### config.mk
export PLATFORM = asap7
export DESIGN_NAME = servo_bank_ctrl
export DESIGN_NICKNAME = d
export VERILOG_FILES = /design/src/rtl/servo_pkg.sv /design/src/rtl/servo_channel.sv /design/src/rtl/servo_bank_ctrl.sv
export SDC_FILE = /design/constraint.sdc
export NUM_CORES = 1
export LEC_CHECK = 0
export ABC_AREA = 1
export BUFFER_PORTS_ARGS = -buffer_cell BUFx2_ASAP7_75t_R
export CORE_UTILIZATION = 59
export CORNER = BC
export DETAILED_ROUTE_END_ITERATION = 16
export GPL_TIMING_DRIVEN = 0
export PLACE_DENSITY = 0.77
export SKIP_CTS_REPAIR_TIMING = 1
export SLEW_MARGIN = 30
export SYNTH_ARGS = -nofsm -noshare
export SYNTH_HDL_FRONTEND = slang
export SYNTH_SLANG_ARGS = --single-unit
### constraint.sdc
# times in ps, capacitances in fF
create_clock -name clk -period 755 [get_ports clk]
set_clock_uncertainty 15 [all_clocks]
set_input_delay 151 -clock clk [delete_from_list [all_inputs] [get_ports clk]]
set_output_delay 151 -clock clk [all_outputs]
set_load 1 [all_outputs]
### src/rtl/servo_pkg.sv
// rtl/servo_pkg.sv - shared types, default timing and pulse width helper for the servo bank
package servo_pkg;

    typedef enum logic [1:0] {
        JOG_IDLE   = 2'd0,
        JOG_DELAY  = 2'd1,
        JOG_REPEAT = 2'd2,
        JOG_LOCK   = 2'd3
    } jog_state_t;

    localparam int DEF_NUM_CH       = 5;
    localparam int DEF_POS_W        = 8;
    localparam int DEF_POS_MAX      = 200;
    localparam int DEF_POS_INIT     = 100;
    localparam int DEF_FRAME_TICKS  = 1000000;
    localparam int DEF_MIN_TICKS    = 50000;
    localparam int DEF_TICK_PER_POS = 250;
    localparam int DEF_REPEAT_DLY   = 25000000;
    localparam int DEF_REPEAT_PER   = 2500000;

    // High time of a pulse in clk cycles; 32-bit so no position/gain combo truncates.
    function automatic logic [31:0] pulse_ticks(input logic [31:0] pos,
                                                input logic [31:0] min_ticks,
                                                input logic [31:0] tick_per_pos);
        return min_ticks + pos * tick_per_pos;
    endfunction

endpackage

### src/rtl/servo_channel.sv
// rtl/servo_channel.sv - one joint: target/active position, saturating step, frame commit, PWM
module servo_channel
    import servo_pkg::*;
#(
    parameter int POS_W        = DEF_POS_W,
    parameter int POS_MAX      = DEF_POS_MAX,
    parameter int POS_INIT     = DEF_POS_INIT,
    parameter int CNT_W        = 20,
    parameter int MIN_TICKS    = DEF_MIN_TICKS,
    parameter int TICK_PER_POS = DEF_TICK_PER_POS
) (
    input  logic             clk,
    input  logic             rst_n,
    input  logic             step_en,
    input  logic             step_up,
    input  logic             commit,
    input  logic [CNT_W-1:0] cnt_next,
    output logic             servo,
    output logic [POS_W-1:0] target
);

    logic [POS_W-1:0] target_q, target_d;
    logic [POS_W-1:0] active_q, active_d;
    logic             servo_q, servo_d;

    // Saturating step, commit at frame end (same-cycle step included), and compare
    // against the next counter value so servo_q edges land on the exact count.
    always_comb begin
        target_d = target_q;
        if (step_en) begin
            if (step_up) begin
                if (target_q < POS_W'(POS_MAX)) begin
                    target_d = target_q + 1'b1;
                end
            end else if (target_q != '0) begin
                target_d = target_q - 1'b1;
            end
        end
        active_d = commit ? target_d : active_q;
        servo_d  = 32'(cnt_next) < pulse_ticks(32'(active_d), 32'(MIN_TICKS), 32'(TICK_PER_POS));
    end

    // Position and pulse registers.
    always_ff @(posedge clk or negedge rst_n) begin
        if (!rst_n) begin
            target_q <= POS_W'(POS_INIT);
            active_q <= POS_W'(POS_INIT);
            servo_q  <= 1'b0;
        end else begin
            target_q <= target_d;
            active_q <= active_d;
            servo_q  <= servo_d;
        end
    end

    assign servo  = servo_q;
    assign target = target_q;

endmodule

### src/rtl/servo_bank_ctrl.sv
// rtl/servo_bank_ctrl.sv - N-channel servo controller: frame counter, jog FSM, position readout
module servo_bank_ctrl
    import servo_pkg::*;
#(
    parameter int NUM_CH       = DEF_NUM_CH,
    parameter int POS_W        = DEF_POS_W,
    parameter int POS_MAX      = DEF_POS_MAX,
    parameter int POS_INIT     = DEF_POS_INIT,
    parameter int FRAME_TICKS  = DEF_FRAME_TICKS,
    parameter int MIN_TICKS    = DEF_MIN_TICKS,
    parameter int TICK_PER_POS = DEF_TICK_PER_POS,
    parameter int REPEAT_DLY   = DEF_REPEAT_DLY,
    parameter int REPEAT_PER   = DEF_REPEAT_PER,
    localparam int SEL_W       = (NUM_CH > 1) ? $clog2(NUM_CH) : 1,
    localparam int CNT_W       = (FRAME_TICKS > 1) ? $clog2(FRAME_TICKS) : 1
) (
    input  logic              clk,
    input  logic              rst_n,
    input  logic              btn_up,
    input  logic              btn_dn,
    input  logic [SEL_W-1:0]  sel,
    input  logic              sel_valid,
    output logic [NUM_CH-1:0] servo,
    output logic [POS_W-1:0]  pos_out,
    output logic              frame_tick
);

    localparam logic [31:0] NUM_CH_U = 32'(NUM_CH);
    localparam logic [31:0] DLY_LAST = 32'(REPEAT_DLY - 1);
    localparam logic [31:0] PER_LAST = 32'(REPEAT_PER - 1);

    logic [CNT_W-1:0] cnt_q, cnt_d;
    jog_state_t       state_q, state_d;
    logic [31:0]      rpt_q, rpt_d;
    logic [SEL_W-1:0] sel_q, sel_d;
    logic             sel_valid_q, sel_valid_d;
    logic             sel_ok, sel_chg, step;
    logic [POS_W-1:0] target_w [NUM_CH];

    assign sel_ok     = sel_valid && (32'(sel) < NUM_CH_U);
    assign sel_chg    = (sel != sel_q) || (sel_valid != sel_valid_q);
    assign frame_tick = (cnt_q == CNT_W'(FRAME_TICKS - 1));

    // Free-running frame counter; also remembers last selection for change detection.
    always_comb begin
        cnt_d       = frame_tick ? '0 : cnt_q + 1'b1;
        sel_d       = sel;
        sel_valid_d = sel_valid;
    end

    // Jog FSM: single step on press, delayed auto-repeat, lockout until full release.
    always_comb begin
        state_d = state_q;
        rpt_d   = rpt_q;
        step    = 1'b0;
        case (state_q)
            JOG_IDLE: begin
                if ((btn_up ^ btn_dn) && sel_ok) begin
                    step    = 1'b1;
                    state_d = JOG_DELAY;
                    rpt_d   = '0;
                end
            end
            JOG_DELAY, JOG_REPEAT: begin
                if (!btn_up && !btn_dn) begin
                    state_d = JOG_IDLE;
                    rpt_d   = '0;
                end else if ((btn_up && btn_dn) || sel_chg || !sel_ok) begin
                    state_d = JOG_LOCK;
                    rpt_d   = '0;
                end else if (rpt_q == ((state_q == JOG_DELAY) ? DLY_LAST : PER_LAST)) begin
                    step    = 1'b1;
                    state_d = JOG_REPEAT;
                    rpt_d   = '0;
                end else begin
                    rpt_d   = rpt_q + 1'b1;
                end
            end
            default: begin
                if (!btn_up && !btn_dn) begin
                    state_d = JOG_IDLE;
                end
            end
        endcase
    end

    // Frame counter, FSM and selection history registers.
    always_ff @(posedge clk or negedge rst_n) begin
        if (!rst_n) begin
            cnt_q       <= '0;
            state_q     <= JOG_IDLE;
            rpt_q       <= '0;
            sel_q       <= '0;
            sel_valid_q <= 1'b0;
        end else begin
            cnt_q       <= cnt_d;
            state_q     <= state_d;
            rpt_q       <= rpt_d;
            sel_q       <= sel_d;
            sel_valid_q <= sel_valid_d;
        end
    end

    for (genvar i = 0; i < NUM_CH; i++) begin : g_ch
        servo_channel #(
            .POS_W       (POS_W),
            .POS_MAX     (POS_MAX),
            .POS_INIT    (POS_INIT),
            .CNT_W       (CNT_W),
            .MIN_TICKS   (MIN_TICKS),
            .TICK_PER_POS(TICK_PER_POS)
        ) u_ch (
            .clk     (clk),
            .rst_n   (rst_n),
            .step_en (step && (sel == SEL_W'(i))),
            .step_up (btn_up),
            .commit  (frame_tick),
            .cnt_next(cnt_d),
            .servo   (servo[i]),
            .target  (target_w[i])
        );
    end

    // Selected joint's target for the display; zero when nothing valid is selected.
    always_comb begin
        pos_out = '0;
        for (int i = 0; i < NUM_CH; i++) begin
            if (sel_ok && (sel == SEL_W'(i))) begin
                pos_out = target_w[i];
            end
        end
    end

endmodule

## Word-level counts from Yosys, hierarchy flattened

Cells that the tools add are included.
W data, S select, Z words.

- Register bits after elaboration: 143
- Input bits: 8
- Output and inout port bits: 14
- Logic and storage cells: 146

- Add/sub/neg operators: 17
- $mul: 5
- Magnitude comparators: 11
- Equality and inequality tests: 12
- Multiplexer cells: 48
- Bitwise gates (word level): 1
- Reductions and logical operators: 32

Operators with widths:

| operator | count |
|---|---|
| $mux W8 | 30 |
| $lt A20 B32 Y1 | 5 |
| $mux W32 | 4 |
| $add A16 B16 Y17 const A | 5 |
| $mul A8 B7 Y15 const B | 5 |
| $pmux W32 S2 | 1 |
| $add A8 B1 Y8 const B | 5 |
| $lt A8 B8 Y1 const B | 5 |
| $reduce_bool A8 Y1 | 5 |
| $sub A8 B1 Y8 const B | 5 |
| $add A32 B1 Y32 const B | 1 |
| $eq A32 B25 Y1 | 1 |
| $mux W25 | 1 |
| $add A20 B1 Y20 const B | 1 |
| $eq A20 B20 Y1 const B | 1 |
| $mux W20 | 1 |
| $logic_and A1 B1 Y1 | 14 |
| $mux W2 | 5 |
| $eq A3 B2 Y1 const B | 2 |
| $mux W1 | 4 |
| $ne A4 B4 Y1 const B | 1 |
| $pmux W2 S2 | 1 |
| $eq A3 B1 Y1 const B | 1 |
| $eq A3 B3 Y1 const B | 1 |
| 17 further kinds | 21 |

## Logic depth before layout (Yosys ltp)

Gate-level depths: netlist (run 1).

- Depth in word-level cells: 13
- Mapped depth: 40
- Mapped depth without buffers: 39

## Cells and area by module

A second synthesis (run 1) with hierarchy kept.

- Cell total of the unflattened synthesis: 2491
- Area total of the unflattened synthesis: 296.207 µm²

By module, submodules not included:

| module | instances | cells an instance | area each (µm²) | seq. area each (µm²) |
|---|---|---|---|---|
| servo_channel at g_ch[0].u_ch ... | 3 | 414 | 47.793 | 6.444 |
| servo_bank_ctrl | 1 | 441 | 60.317 | 21.987 |
| servo_channel at g_ch[4].u_ch | 1 | 409 | 46.816 | 6.444 |
| servo_channel at g_ch[1].u_ch | 1 | 399 | 45.694 | 6.444 |

## Worst setup path before layout (run 1)

Ideal clock, no wire load.

- Path type: input port to flip-flop
- Start: input sel_valid
- End: register g_ch[4].u_ch.servo_q
- Library setup time: 15.1 ps
- Data arrival time: 818.4 ps
- Data required time: 724.9 ps
- Path slack: -93.5 ps
- Stages: 31
- Path buffers: 2
- Cell sequence: BUFx4f > INVx2 > AO21x1 > NOR2x2 > AND3x4 > INVx2 > OAI21x1 > NAND2x2 > BUFx6f > AND2x4 > AOI21x1 > AOI21x1 > XNOR2x2 > AOI21x1 > XOR2x2 > XOR2x2 > FAx1 > FAx1 > INVx1 > FAx1 > FAx1 > INVx1 > OAI21x1 > NOR2x2 > INVx3 > NOR2x2 > NAND2x1 > AOI21x1 > AOI21x1 > OAI21x1 > AOI21x1

- Cells in the longest elaborated chain, start to end: 13
- Elaborated cells between the ends (all ways): 17
- Classes of those cells: add/sub: 1; mul: 1; order compare: 1; eq/ne: 1; mux: 6; reduce/logical: 7

RTL lines:

| element | line | RTL |
|---|---|---|
| start, declared | servo_bank_ctrl.sv:22 | `input logic sel_valid,` |
| $ne A1 B1 Y1 | servo_bank_ctrl.sv:41 | `assign sel_chg = (sel != sel_q) \|\| (sel_valid != sel_valid_q);` |
| $logic_or A1 B1 Y1 | servo_bank_ctrl.sv:41 |  |
| $logic_or A1 B1 Y1 (2 in a row) | servo_bank_ctrl.sv:68 | `end else if ((btn_up && btn_dn) \|\| sel_chg \|\| !sel_ok) begin` |
| $mux W1 | servo_bank_ctrl.sv:68 |  |
| $mux W1 | servo_bank_ctrl.sv:65 | `if (!btn_up && !btn_dn) begin` |
| $pmux W1 S2 (*) | servo_bank_ctrl.sv:56 | `case (state_q)` |
| $logic_and A1 B1 Y1 (*) | servo_bank_ctrl.sv:115 | `.step_en (step && (sel == SEL_W'(i))),` |
| $mux W8 (*) | servo_channel.sv:30 | `if (step_en) begin` |
| named net g_ch[4].u_ch.target_d[0] | servo_channel.sv:22 | `logic [POS_W-1:0] target_q, target_d;` |
| $mux W8 (*) | servo_channel.sv:39 | `active_d = commit ? target_d : active_q;` |
| $mul A8 B7 Y15 (*) | servo_pkg.sv:25 | `return min_ticks + pos * tick_per_pos;` |
| $add A16 B16 Y17 (*) | servo_pkg.sv:25 |  |
| $lt A20 B32 Y1 (*) | servo_channel.sv:40 | `servo_d = 32'(cnt_next) < pulse_ticks(32'(active_d), 32'(MIN_TICKS), 32'(TICK_PER_POS));` |
| named net g_ch[4].u_ch.servo_d | servo_channel.sv:24 | `logic servo_q, servo_d;` |
| end signal, assigned | servo_channel.sv:52 | `servo_q <= servo_d;` |
| end, declared | servo_channel.sv:24 |  |

Mark *: on every way through the listed nets, which the timed path passes. The rest lies on a longest branch.
A chain may end at the register's enable or synchronous reset.

## Worst setup path in the final report (run 1)

- Start: input sel_valid
- End: register g_ch[4].u_ch.servo_q

- Cells in the longest elaborated chain, start to end: 13
- Elaborated cells between the ends (all ways): 17
- Classes of those cells: add/sub: 1; mul: 1; order compare: 1; eq/ne: 1; mux: 6; reduce/logical: 7

RTL lines:

| element | line | RTL |
|---|---|---|
| $ne A1 B1 Y1 | servo_bank_ctrl.sv:41 |  |
| $logic_or A1 B1 Y1 | servo_bank_ctrl.sv:41 |  |
| $logic_or A1 B1 Y1 (2 in a row) | servo_bank_ctrl.sv:68 |  |
| $mux W1 | servo_bank_ctrl.sv:68 |  |
| $mux W1 | servo_bank_ctrl.sv:65 |  |
| $pmux W1 S2 (*) | servo_bank_ctrl.sv:56 |  |
| $logic_and A1 B1 Y1 (*) | servo_bank_ctrl.sv:115 |  |
| $mux W8 (*) | servo_channel.sv:30 |  |
| named net g_ch[4].u_ch.target_d[3] | servo_channel.sv:22 |  |
| $mux W8 (*) | servo_channel.sv:39 |  |
| named net g_ch[4].u_ch.active_d[3] | servo_channel.sv:23 | `logic [POS_W-1:0] active_q, active_d;` |
| $mul A8 B7 Y15 (*) | servo_pkg.sv:25 |  |
| $add A16 B16 Y17 (*) | servo_pkg.sv:25 |  |
| $lt A20 B32 Y1 (*) | servo_channel.sv:40 |  |
| named net g_ch[4].u_ch.servo_d | servo_channel.sv:24 |  |

Marked as above.

==> run metrics, run 1 <==
status finished, violations left; failing checks negative setup slack; leakage 226 nW; crit end category register; Crit Path Max Fanout 12; leading area contributor after synthesis DFFASRHQNx1; ANT cells 0; Die Wd 23.7 µm; dpl cells 2749; ANT nets after route 0; crit path kind input port to register; share of the synthesized area in the top cell type 19.4%; WHS 24.2 ps; H-Tree Depth 4; Vias/cell 7.13; Skew-Pair Late Insertion Delay 64 ps; CP dominant cell by count FAx1; die area 563 µm²; WL M2 2050 µm; # Max-Cap Violations 0; Post-DP HPWL 4520 µm; Rel. slew slack 60.4%; Critical Path RT 782 ps; Starting Density 59.4%; Area growth syn-to-layout 12.9%; combinational share of power 37.4%; Avg Inst Size Synth 0.115 µm²; Internal 625 µW; YS warnings 1; clk slew on worst S/H paths 10 ps; fin area 315 µm²; global route overflow 0; Critical Path AT 820 ps; Sw Share 39.8%; I/O Buffers 21; Pwr Density 3300 nW/µm²; share of layout cells above drive strength 1 26.8%; clock buffer depth 2; post-layout min period 793 ps; First-pass DRT Iterations 6; Fillers 2392; async set-or-reset flop fraction in the synthesized netlist 100%; Finished Core Util 67.1%; M4 wire length 625 µm; FF-to-FF setup slack -29 ps; vias 20849; final hold vios 0; worst hold path class register to register; GRT Resource Usage Total 11.9%; top cells by area, synth DFFASRHQNx1 19%, NAND2x1 8.8%, NOR2x1 8.5%; Worst-Margin Slew 127 ps; DRC errors left 0; final setup margin -38.2 ps; most numerous cell in the Yosys netlist INVx1; Fin Setup TNS -169 ps; IO Count 22; global-route wire length before repair 8880 µm; final WL 5640 µm; Final Total Pwr 1.04 mW; Sequential Power Share 25.3%; Worst path slowest cell FAx1; clock root cell BUFx8; Yosys reg bits 143; crit share post-route 105%; synth cell count leaders 404 x INVx1, 280 x NAND2x1, 272 x NOR2x1, 184 x AOI21x1, 157 x OAI21x1; die height 23.7 µm; core area 469 µm²; vias in the first global route 18581; Final #Nets 2851; Psw 413 µW; RSZ-0062 raised after global routing true; final setup vio count 5; largest net degree at the start of global routing 63; Cells after Synth 2424; gpl congestion 0.605; worst slack, placed -163 ps; Worst setup SP type input port; mean routed wirelength per cell 1.93 µm; DRT iter0 DRCs 422; Syn Std Cell Area 279 µm²; VDD IR max 0.00415 V; CTS tree built; Most used DFF post-synth DFFASRHQNx1; register area share after synthesis 19.4%; Num CTS Buffers 17; synth unique cells 45; CTS sink count 143; M3 WL 2910 µm; clock share of power 37.3%; final slew viol count 0; Non-Filler Instances 2926; Placed Area 292 µm²; fmax 1.26 GHz; slowest stage delay, CP 51 ps; Rows 80
==> cells in the final DEF (no fill, tap or decap), types with 16 or more instances in the layout <==
master,n
AND2x2,116
AND3x1,84
AO21x1,145
AO32x1,18
AOI21x1,184
BUFx16f,18
BUFx2,53
BUFx3,156
DFFASRHQNx1,143
FAx1,90
INVx1,389
INVx2,26
NAND2x1,276
NAND2x2,24
NAND3x1,53
NOR2x1,270
OA21x2,66
OAI21x1,157
OR2x2,18
OR4x1,16
TIEHIx1,143
XNOR2x2,34
XOR2x2,128
==> state kept, by name (all words and copies together), names as in the netlist <==
| register | flops |
|---|---|
| cnt_q | 20 |
| rpt_q | 32 |
| g_ch.u_ch.servo | 5 |
| state_q | 2 |
| g_ch.u_ch.target | 40 |
| g_ch.u_ch.active_q | 40 |
| sel_valid_q | 1 |
| sel_q | 3 |
==> path summary, 6_finish.rpt <==
check / endpoint / cells after the start / startpoint
hold reg to reg: cnt_q[0] / 0 / cnt_q[0]
setup reg to reg: g_ch[2].u_ch.servo / 30 / cnt_q[10]
max in group asynchronous: g_ch[1].u_ch.active_q[6] / 2 / rst_n
min in group asynchronous: rpt_q[17] / 1 / rst_n
hold / removal: cnt_q[0] / 0 / cnt_q[0]
setup / recovery: g_ch[4].u_ch.servo / 35 / sel_valid
==> metal layers <==
layer	global-route usage [%]	vias to the layer above	part of all wire [%]
M1	-	8044	-
M2	28.9	11593	36
M3	24.9	1171	52
M4	2.54	39	11
M5	1.66	2	1.0
M6	0	0	0
M7	0	-	0
==> area by class of cell <==
type                            instances  area, µm²  area share, %
Buffer                                 59       5.32           1.69
Clock buffer                           19       5.72           1.82
Clock inverter                         13       2.61          0.829
Inverter                              435       20.1           6.38
Multi-Input combinational cell       1786        201           63.7
Sequential cell                       143       54.2           17.2
Tap cell                              160       4.67           1.48
Tie cell                              143       6.25           1.99
Timing Repair Buffer                  168       15.3           4.87
==> critical path, delay by kind of cell <==
kind                       cells  cell delay [ps]
buffers and inverters         13              179
and+or+nand+nor                7              103
adders and majority gates      6              242
AOI/OAI and AO/OA              9              128
==> power groups by stage <==
stage | Clock [mW] | Combinational [mW] | Sequential [mW]
floorplan | 0 | 0.331 | 0.262
global placement | 0 | 0.372 | 0.266
detailed placement | 0 | 0.379 | 0.266
CTS | 0.391 | 0.380 | 0.262
global route | 0.402 | 0.405 | 0.264
finish | 0.388 | 0.389 | 0.262
==> cell families (layout without fill, tap and decap cells) <==
family / Yosys count / count (layout) / share of synthesized area (%)
compound gates: 613 / 613 / 24.1
xor+xnor: 162 / 162 / 9.32
fa+ha+maj: 105 / 105 / 7.30
buf+inv: 494 / 694 / 8.82
flops: 143 / 143 / 19.4
other cells: 1 / 143 / 0.0157
simple gates: 906 / 906 / 31.0
Power figures use the tool's default switching activity.
==> inputs of run 2 (changes only) <==
--- a/config.mk
+++ b/config.mk
@@ -11,9 +11,11 @@
 export CORNER = BC
 export DETAILED_ROUTE_END_ITERATION = 16
 export GPL_TIMING_DRIVEN = 0
-export PLACE_DENSITY = 0.77
+export PLACE_DENSITY = 0.76
 export SKIP_CTS_REPAIR_TIMING = 1
 export SLEW_MARGIN = 30
 export SYNTH_ARGS = -nofsm -noshare
 export SYNTH_HDL_FRONTEND = slang
+export SYNTH_HIERARCHICAL = 1
+export SYNTH_MINIMUM_KEEP_SIZE = 0
 export SYNTH_SLANG_ARGS = --single-unit
==> run 2 against run 1 <==
Net effect:
- the run still ends with negative setup slack unresolved
- non-clock buffer count decreased by 15
- global-route usage decreased by 0.47 points
- cell area increased by 5.0%
- critical path depth increased by 4
- largest power group unchanged
- sequential power increased by 2%
==> run metrics, run 2 <==
status finished, violations left; failing checks negative setup slack; worst hold path class register to register; # Max-Cap Violations 0 (unchanged); RSZ-0062 raised after global routing true; Vias/cell 7.02 (-1.4%); top cells by area, synth DFFASRHQNx1 18%, AOI21x1 11%, OAI21x1 8.0%; register area 54.2 µm² (unchanged); leakage 233 nW (+3.1%); final hold vios 0 (unchanged); Multi-input gate area 212 µm² (+5.5%); die height 24.4 µm (+2.8%); VDD IR max 0.00231 V (-44%); YS warnings 37 (+36); Critical Path AT 845 ps (+25 ps); Yosys reg bits 143 (unchanged); Post-DP HPWL 4440 µm (-1.9%); M3 WL 2920 µm (+0.31%); M4 wire length 517 µm (-17%); Pwr Density 3930 nW/µm² (+19%); leading area contributor after synthesis DFFASRHQNx1; H-Tree Depth 4 (unchanged); Num CTS Buffers 17 (unchanged); crit end category register; most frequent cells in the layout 404 x INVx1, 270 x AOI21x1, 254 x NOR2x1, 231 x NAND2x1, 203 x OAI21x1; clock root cell BUFx8; Syn Std Cell Area 296 µm² (+6.3%); slowest stage delay, CP 50 ps (about the same); ANT nets after route 0 (unchanged); share of the synthesized area in the top cell type 18.3% (-1.1 points); DRC errors left 0 (unchanged); Fin Setup TNS -278 ps (-108 ps); clk slew on worst S/H paths 10 ps (about the same); synth cell count leaders 418 x INVx1, 270 x AOI21x1, 259 x NOR2x1, 233 x NAND2x1, 203 x OAI21x1; crit share post-route 108% (+3.0 points); vias in the first global route 19110 (+2.8%); Crit Path Max Fanout 8 (-4); final setup margin -61.0 ps (-22.8 ps); I/O Buffers 21 (unchanged); crit path kind input port to register; core area 495 µm² (+5.6%); Top delay family on crit path simple AND/OR/NAND/NOR gates; Fillers 2588 (+8.2%); CP Launch Point btn_up; final setup vio count 5 (unchanged); Starting Density 59.8% (+0.39 points); Cells after Synth 2491 (+2.8%); final slew viol count 0 (unchanged); fmax 1.23 GHz (-2.8%); Final #Nets 2890 (+1.4%); Area growth syn-to-layout 11.6%; clock buffer depth 2 (unchanged); CTS tree built; async set-or-reset flop fraction in the synthesized netlist 100% (unchanged); CTS sink count 143 (unchanged); gpl congestion 0.597 (-1.3%); final WL 5540 µm (-1.9%); Skew-Pair Late Insertion Delay 66 ps (+2 ps); Rel. slew slack 61.0% (+0.68 points); Most used DFF post-synth DFFASRHQNx1; largest net degree at the start of global routing 54 (-14%); synth unique cells 47 (+4.4%); global-route wire length before repair 8960 µm (+0.92%); post-layout min period 816 ps (+22.8 ps); ANT cells 0 (unchanged); Avg Inst Size Synth 0.119 µm² (+3.4%); vias 20857 (+0.038%); WL M2 2040 µm (-0.49%); CP dominant cell by count AOI21x1; GRT Resource Usage Total 11.4% (-0.47 points); global route overflow 0 (unchanged); Critical Path RT 784 ps (+2 ps); crit path buf inv count 8 (-5); Die Wd 24.4 µm (+2.8%); most numerous cell in the Yosys netlist INVx1; die area 596 µm² (+5.7%); register area share after synthesis 18.3% (-1.1 points); Final Total Pwr 1.30 mW (+25%); most common cell after layout, fill and taps aside INVx1; share of layout cells above drive strength 1 25.8% (-0.98 points); mean routed wirelength per cell 1.87 µm (-3.3%); Worst setup SP type input port; IO Count 22 (unchanged); Worst-Margin Slew 125 ps (-2.17 ps); First-pass DRT Iterations 4 (-2); R2R Path Start cnt_q[16]; Rows 82 (+2.5%); DRT iter0 DRCs 377 (-11%); hold_sp cnt_q[0]; Worst path slowest cell FAx1
run 2: path summary, 6_finish.rpt:
check                      cells after the start                        to  slack, ps
min in group asynchronous                      1    g_ch[1].u_ch/target[3]         73
hold / removal                                 0                  cnt_q[0]         22
max in group asynchronous                      2  g_ch[2].u_ch/active_q[2]        525
setup reg to reg                              31        g_ch[4].u_ch/servo        -30
setup / recovery                              39        g_ch[3].u_ch/servo        -61
hold reg to reg                                0                  cnt_q[0]         22
run 2: through the flow:
stage / util [%] / hold WS (ps) / std cells / cell area [µm²] / setup slack, ps
final: 66.8 / 22.2 / 2969 / 331 / -61.0
after global routing: 66.8 / 22.8 / 2969 / 331 / -79.0
after CTS: 64.4 / 21.6 / 2847 / 319 / -105
after detailed placement: 62.6 / 22.7 / 2815 / 310 / -165
after global placement: 62.4 / 21.7 / 2813 / 309 / -161
after floorplan: - / 20.1 / 2628 / 303 / -70.8
run 2: cell families after synthesis:
logic type      Yosys count  share of synthesized area (%)
compound gates          653                           24.8
xor+xnor                157                           8.59
fa+ha+maj               101                           6.69
buf+inv                 552                           10.3
flops                   143                           18.3
other cells               6                         0.0886
simple gates            879                           31.2
run 2: layer usage:
metal	vias to the layer above	GRT usage [%]	share of wire [%]
M1	8126	-	-
M2	11737	27.0	37
M3	952	24.1	53
M4	42	2.77	9.3
M5	0	1.69	1.1
M6	0	0	0
M7	-	0	0
run 2: cell type report:
cell class                      instances  share of cell area, %
Buffer                                 67                   2.31
Sequential cell                       143                   16.4
Clock buffer                           18                   1.68
Clock inverter                         14                   1.05
Tap cell                              164                   1.45
Tie cell                              143                   1.89
Multi-Input combinational cell       1790                   64.0
Timing Repair Buffer                  145                   4.12
Inverter                              485                   7.11
run 2: report_power, final:
part | internal [mW] | total (mW) | switching, mW
clock network | 0.230 | 0.394 | 0.164
registers | 0.246 | 0.266 | 0.0206
logic | 0.230 | 0.638 | 0.408
total | 0.706 | 1.30 | 0.593
==> inputs of run 3 (changes only) <==
--- a/config.mk
+++ b/config.mk
@@ -7,11 +7,11 @@
 export LEC_CHECK = 0
 export ABC_AREA = 1
 export BUFFER_PORTS_ARGS = -buffer_cell BUFx2_ASAP7_75t_R
-export CORE_UTILIZATION = 59
+export CORE_UTILIZATION = 27
 export CORNER = BC
 export DETAILED_ROUTE_END_ITERATION = 16
 export GPL_TIMING_DRIVEN = 0
-export PLACE_DENSITY = 0.76
+export PLACE_DENSITY = 0.4
 export SKIP_CTS_REPAIR_TIMING = 1
 export SLEW_MARGIN = 30
 export SYNTH_ARGS = -nofsm -noshare
==> run 3 against run 2 <==
Net effect:
- worst setup slack worse by 12 ps
- the run still ends with negative setup slack unresolved
- cell count up 4.3%
- largest cell class unchanged
- critical endpoint is now g_ch[2].u_ch/servo
- maximum frequency down 1.5%
- via count down 2.7%
- highest routed layer unchanged
- routed wire length up 16%
- hold slack worse by 0.85 ps
==> run metrics, run 3 (same netlist as run 2, synthesis figures left out) <==
status finished, violations left; failing checks negative setup slack; fmax 1.21 GHz (-1.5%); hold path endpoint cnt_q[0]; clk slew on worst S/H paths 10 ps (about the same); crit share post-route 110% (+1.6 points); gpl congestion 0.558 (-6.6%); core area 1090 µm² (+120%); Critical Path RT 784 ps (about the same); I/O Buffers 21 (unchanged); WHS 21.3 ps (-0.853 ps); ANT cells 0 (unchanged); Worst setup SP type input port; VDD IR max 0.00211 V (-8.7%); mean routed wirelength per cell 2.08 µm (+12%); Pwr Density 3850 nW/µm² (-2.0%); RSZ-0062 raised after global routing true; R2R Path Start cnt_q[16]; CP dominant cell by count AOI21x1; DRC errors left 0 (unchanged); FF-to-FF setup slack -46 ps (-15 ps); die height 35.1 µm (+44%); Starting Density 27.2% (-33 points); Worst path slowest cell FAx1; worst slack, placed -198 ps (-33.3 ps); clock buffer depth 2 (unchanged); global route overflow 0 (unchanged); Final Total Pwr 1.28 mW (-1.7%); most common cell after layout, fill and taps aside INVx1; fin area 332 µm² (+0.34%); First-pass DRT Iterations 4 (unchanged); Num CTS Buffers 17 (unchanged); DRT iter0 DRCs 221 (-41%); most frequent cells in the layout 404 x INVx1, 270 x AOI21x1, 254 x NOR2x1, 231 x NAND2x1, 203 x OAI21x1; leakage 231 nW (-0.64%); hold_sp cnt_q[0]; CTS tree built; Area growth syn-to-layout 12.0%; final setup vio count 5 (unchanged); final WL 6440 µm (+16%); Crit Path Max Fanout 8 (unchanged); Skew-Pair Late Insertion Delay 66 ps (about the same); slowest stage delay, CP 47 ps (-3 ps); Rows 122 (+49%); clock root cell BUFx8; vias in the first global route 18906 (-1.1%); crit end category register; ANT nets after route 0 (unchanged); IO Count 22 (unchanged); die area 1230 µm² (+110%); Vias/cell 6.55 (-6.7%); share of layout cells above drive strength 1 25.4% (-0.40 points); Worst-Margin Slew 133 ps (+8.06 ps); H-Tree Depth 4 (unchanged); Die Wd 35.1 µm (+44%); Critical Path AT 857 ps (+12 ps); GRT Resource Usage Total 6.45% (-5.0 points); final slew viol count 0 (unchanged); Final #Nets 2877 (-0.45%); vias 20286 (-2.7%); final hold vios 0 (unchanged); post-layout min period 828 ps (+12.1 ps); final setup margin -73.2 ps (-12.1 ps); Fin Setup TNS -345 ps (-67.1 ps); CTS sink count 143 (unchanged); Worst Hold Depth 0 (unchanged); Rel. slew slack 58.5% (-2.5 points); Fillers 5328 (+110%); worst hold path class register to register; global-route wire length before repair 10100 µm (+13%); crit path kind input port to register; Post-DP HPWL 5260 µm (+19%); cells on worst reg2reg path 31 (unchanged); # Max-Cap Violations 0 (unchanged); Placed Area 314 µm² (+1.4%); largest net degree at the start of global routing 44 (-19%); reg2reg end g_ch[4].u_ch/servo
-- run 3: layout make-up --
cell class,instances,area (µm²),share of cell area [%]
buffer,67,7.68,2.32
clock buffer,19,5.61,1.69
clock inverter,11,1.22,0.369
inverter,485,23.5,7.09
multi-input combinational,1790,212,63.8
sequential,143,54.2,16.3
tap,306,8.92,2.69
tie,143,6.25,1.89
timing repair buffer,132,12.7,3.83
-- run 3: per-stage QoR --
stage	instances	util, %
5_1_grt	3096	30.5
6_report	3096	30.5
3_3_place_gp	2955	28.8
4_1_cts	2988	29.5
3_5_place_dp	2958	28.9
2_1_floorplan	2628	-
-- run 3: layer usage --
metal / routed length (µm) / GRT usage (%) / up-vias
M1: - / - / 8096
M2: 2880 / 15.5 / 11748
M3: 3290 / 13.4 / 400
M4: 198 / 1.02 / 42
M5: 72 / 1.25 / 0
M6: 0 / 0 / 0
M7: 0 / 0 / -
-- run 3: how the worst max path moves through the flow --
| stage | start | to | cells past startpoint |
|---|---|---|---|
| detailed placement | btn_up | g_ch[3].u_ch/servo | 37 |
| finish | btn_up | g_ch[2].u_ch/servo | 40 |
| global route | btn_up | g_ch[4].u_ch/servo | 38 |
| floorplan | sel[1] | g_ch[0].u_ch/servo | 35 |
| CTS | btn_up | g_ch[3].u_ch/servo | 37 |
| global placement | btn_up | g_ch[3].u_ch/servo | 37 |
-- run 3: report_power, final --
part / switching (mW) / leakage, nW / internal (mW)
logic: 0.408 / 209 / 0.230
registers: 0.0201 / 15.7 / 0.246
clock network: 0.149 / 6.42 / 0.223
total: 0.577 / 231 / 0.700
-- run 3: critical path, delay by kind of cell --
| family | cells | cell delay [ps] |
|---|---|---|
| AO/OA/AOI/OAI | 11 | 144 |
| buffers and inverters | 9 | 119 |
| AND/OR/NAND/NOR | 13 | 211 |
| XOR/XNOR | 3 | 90 |
| adder cells (fa/ha/maj) | 4 | 119 |
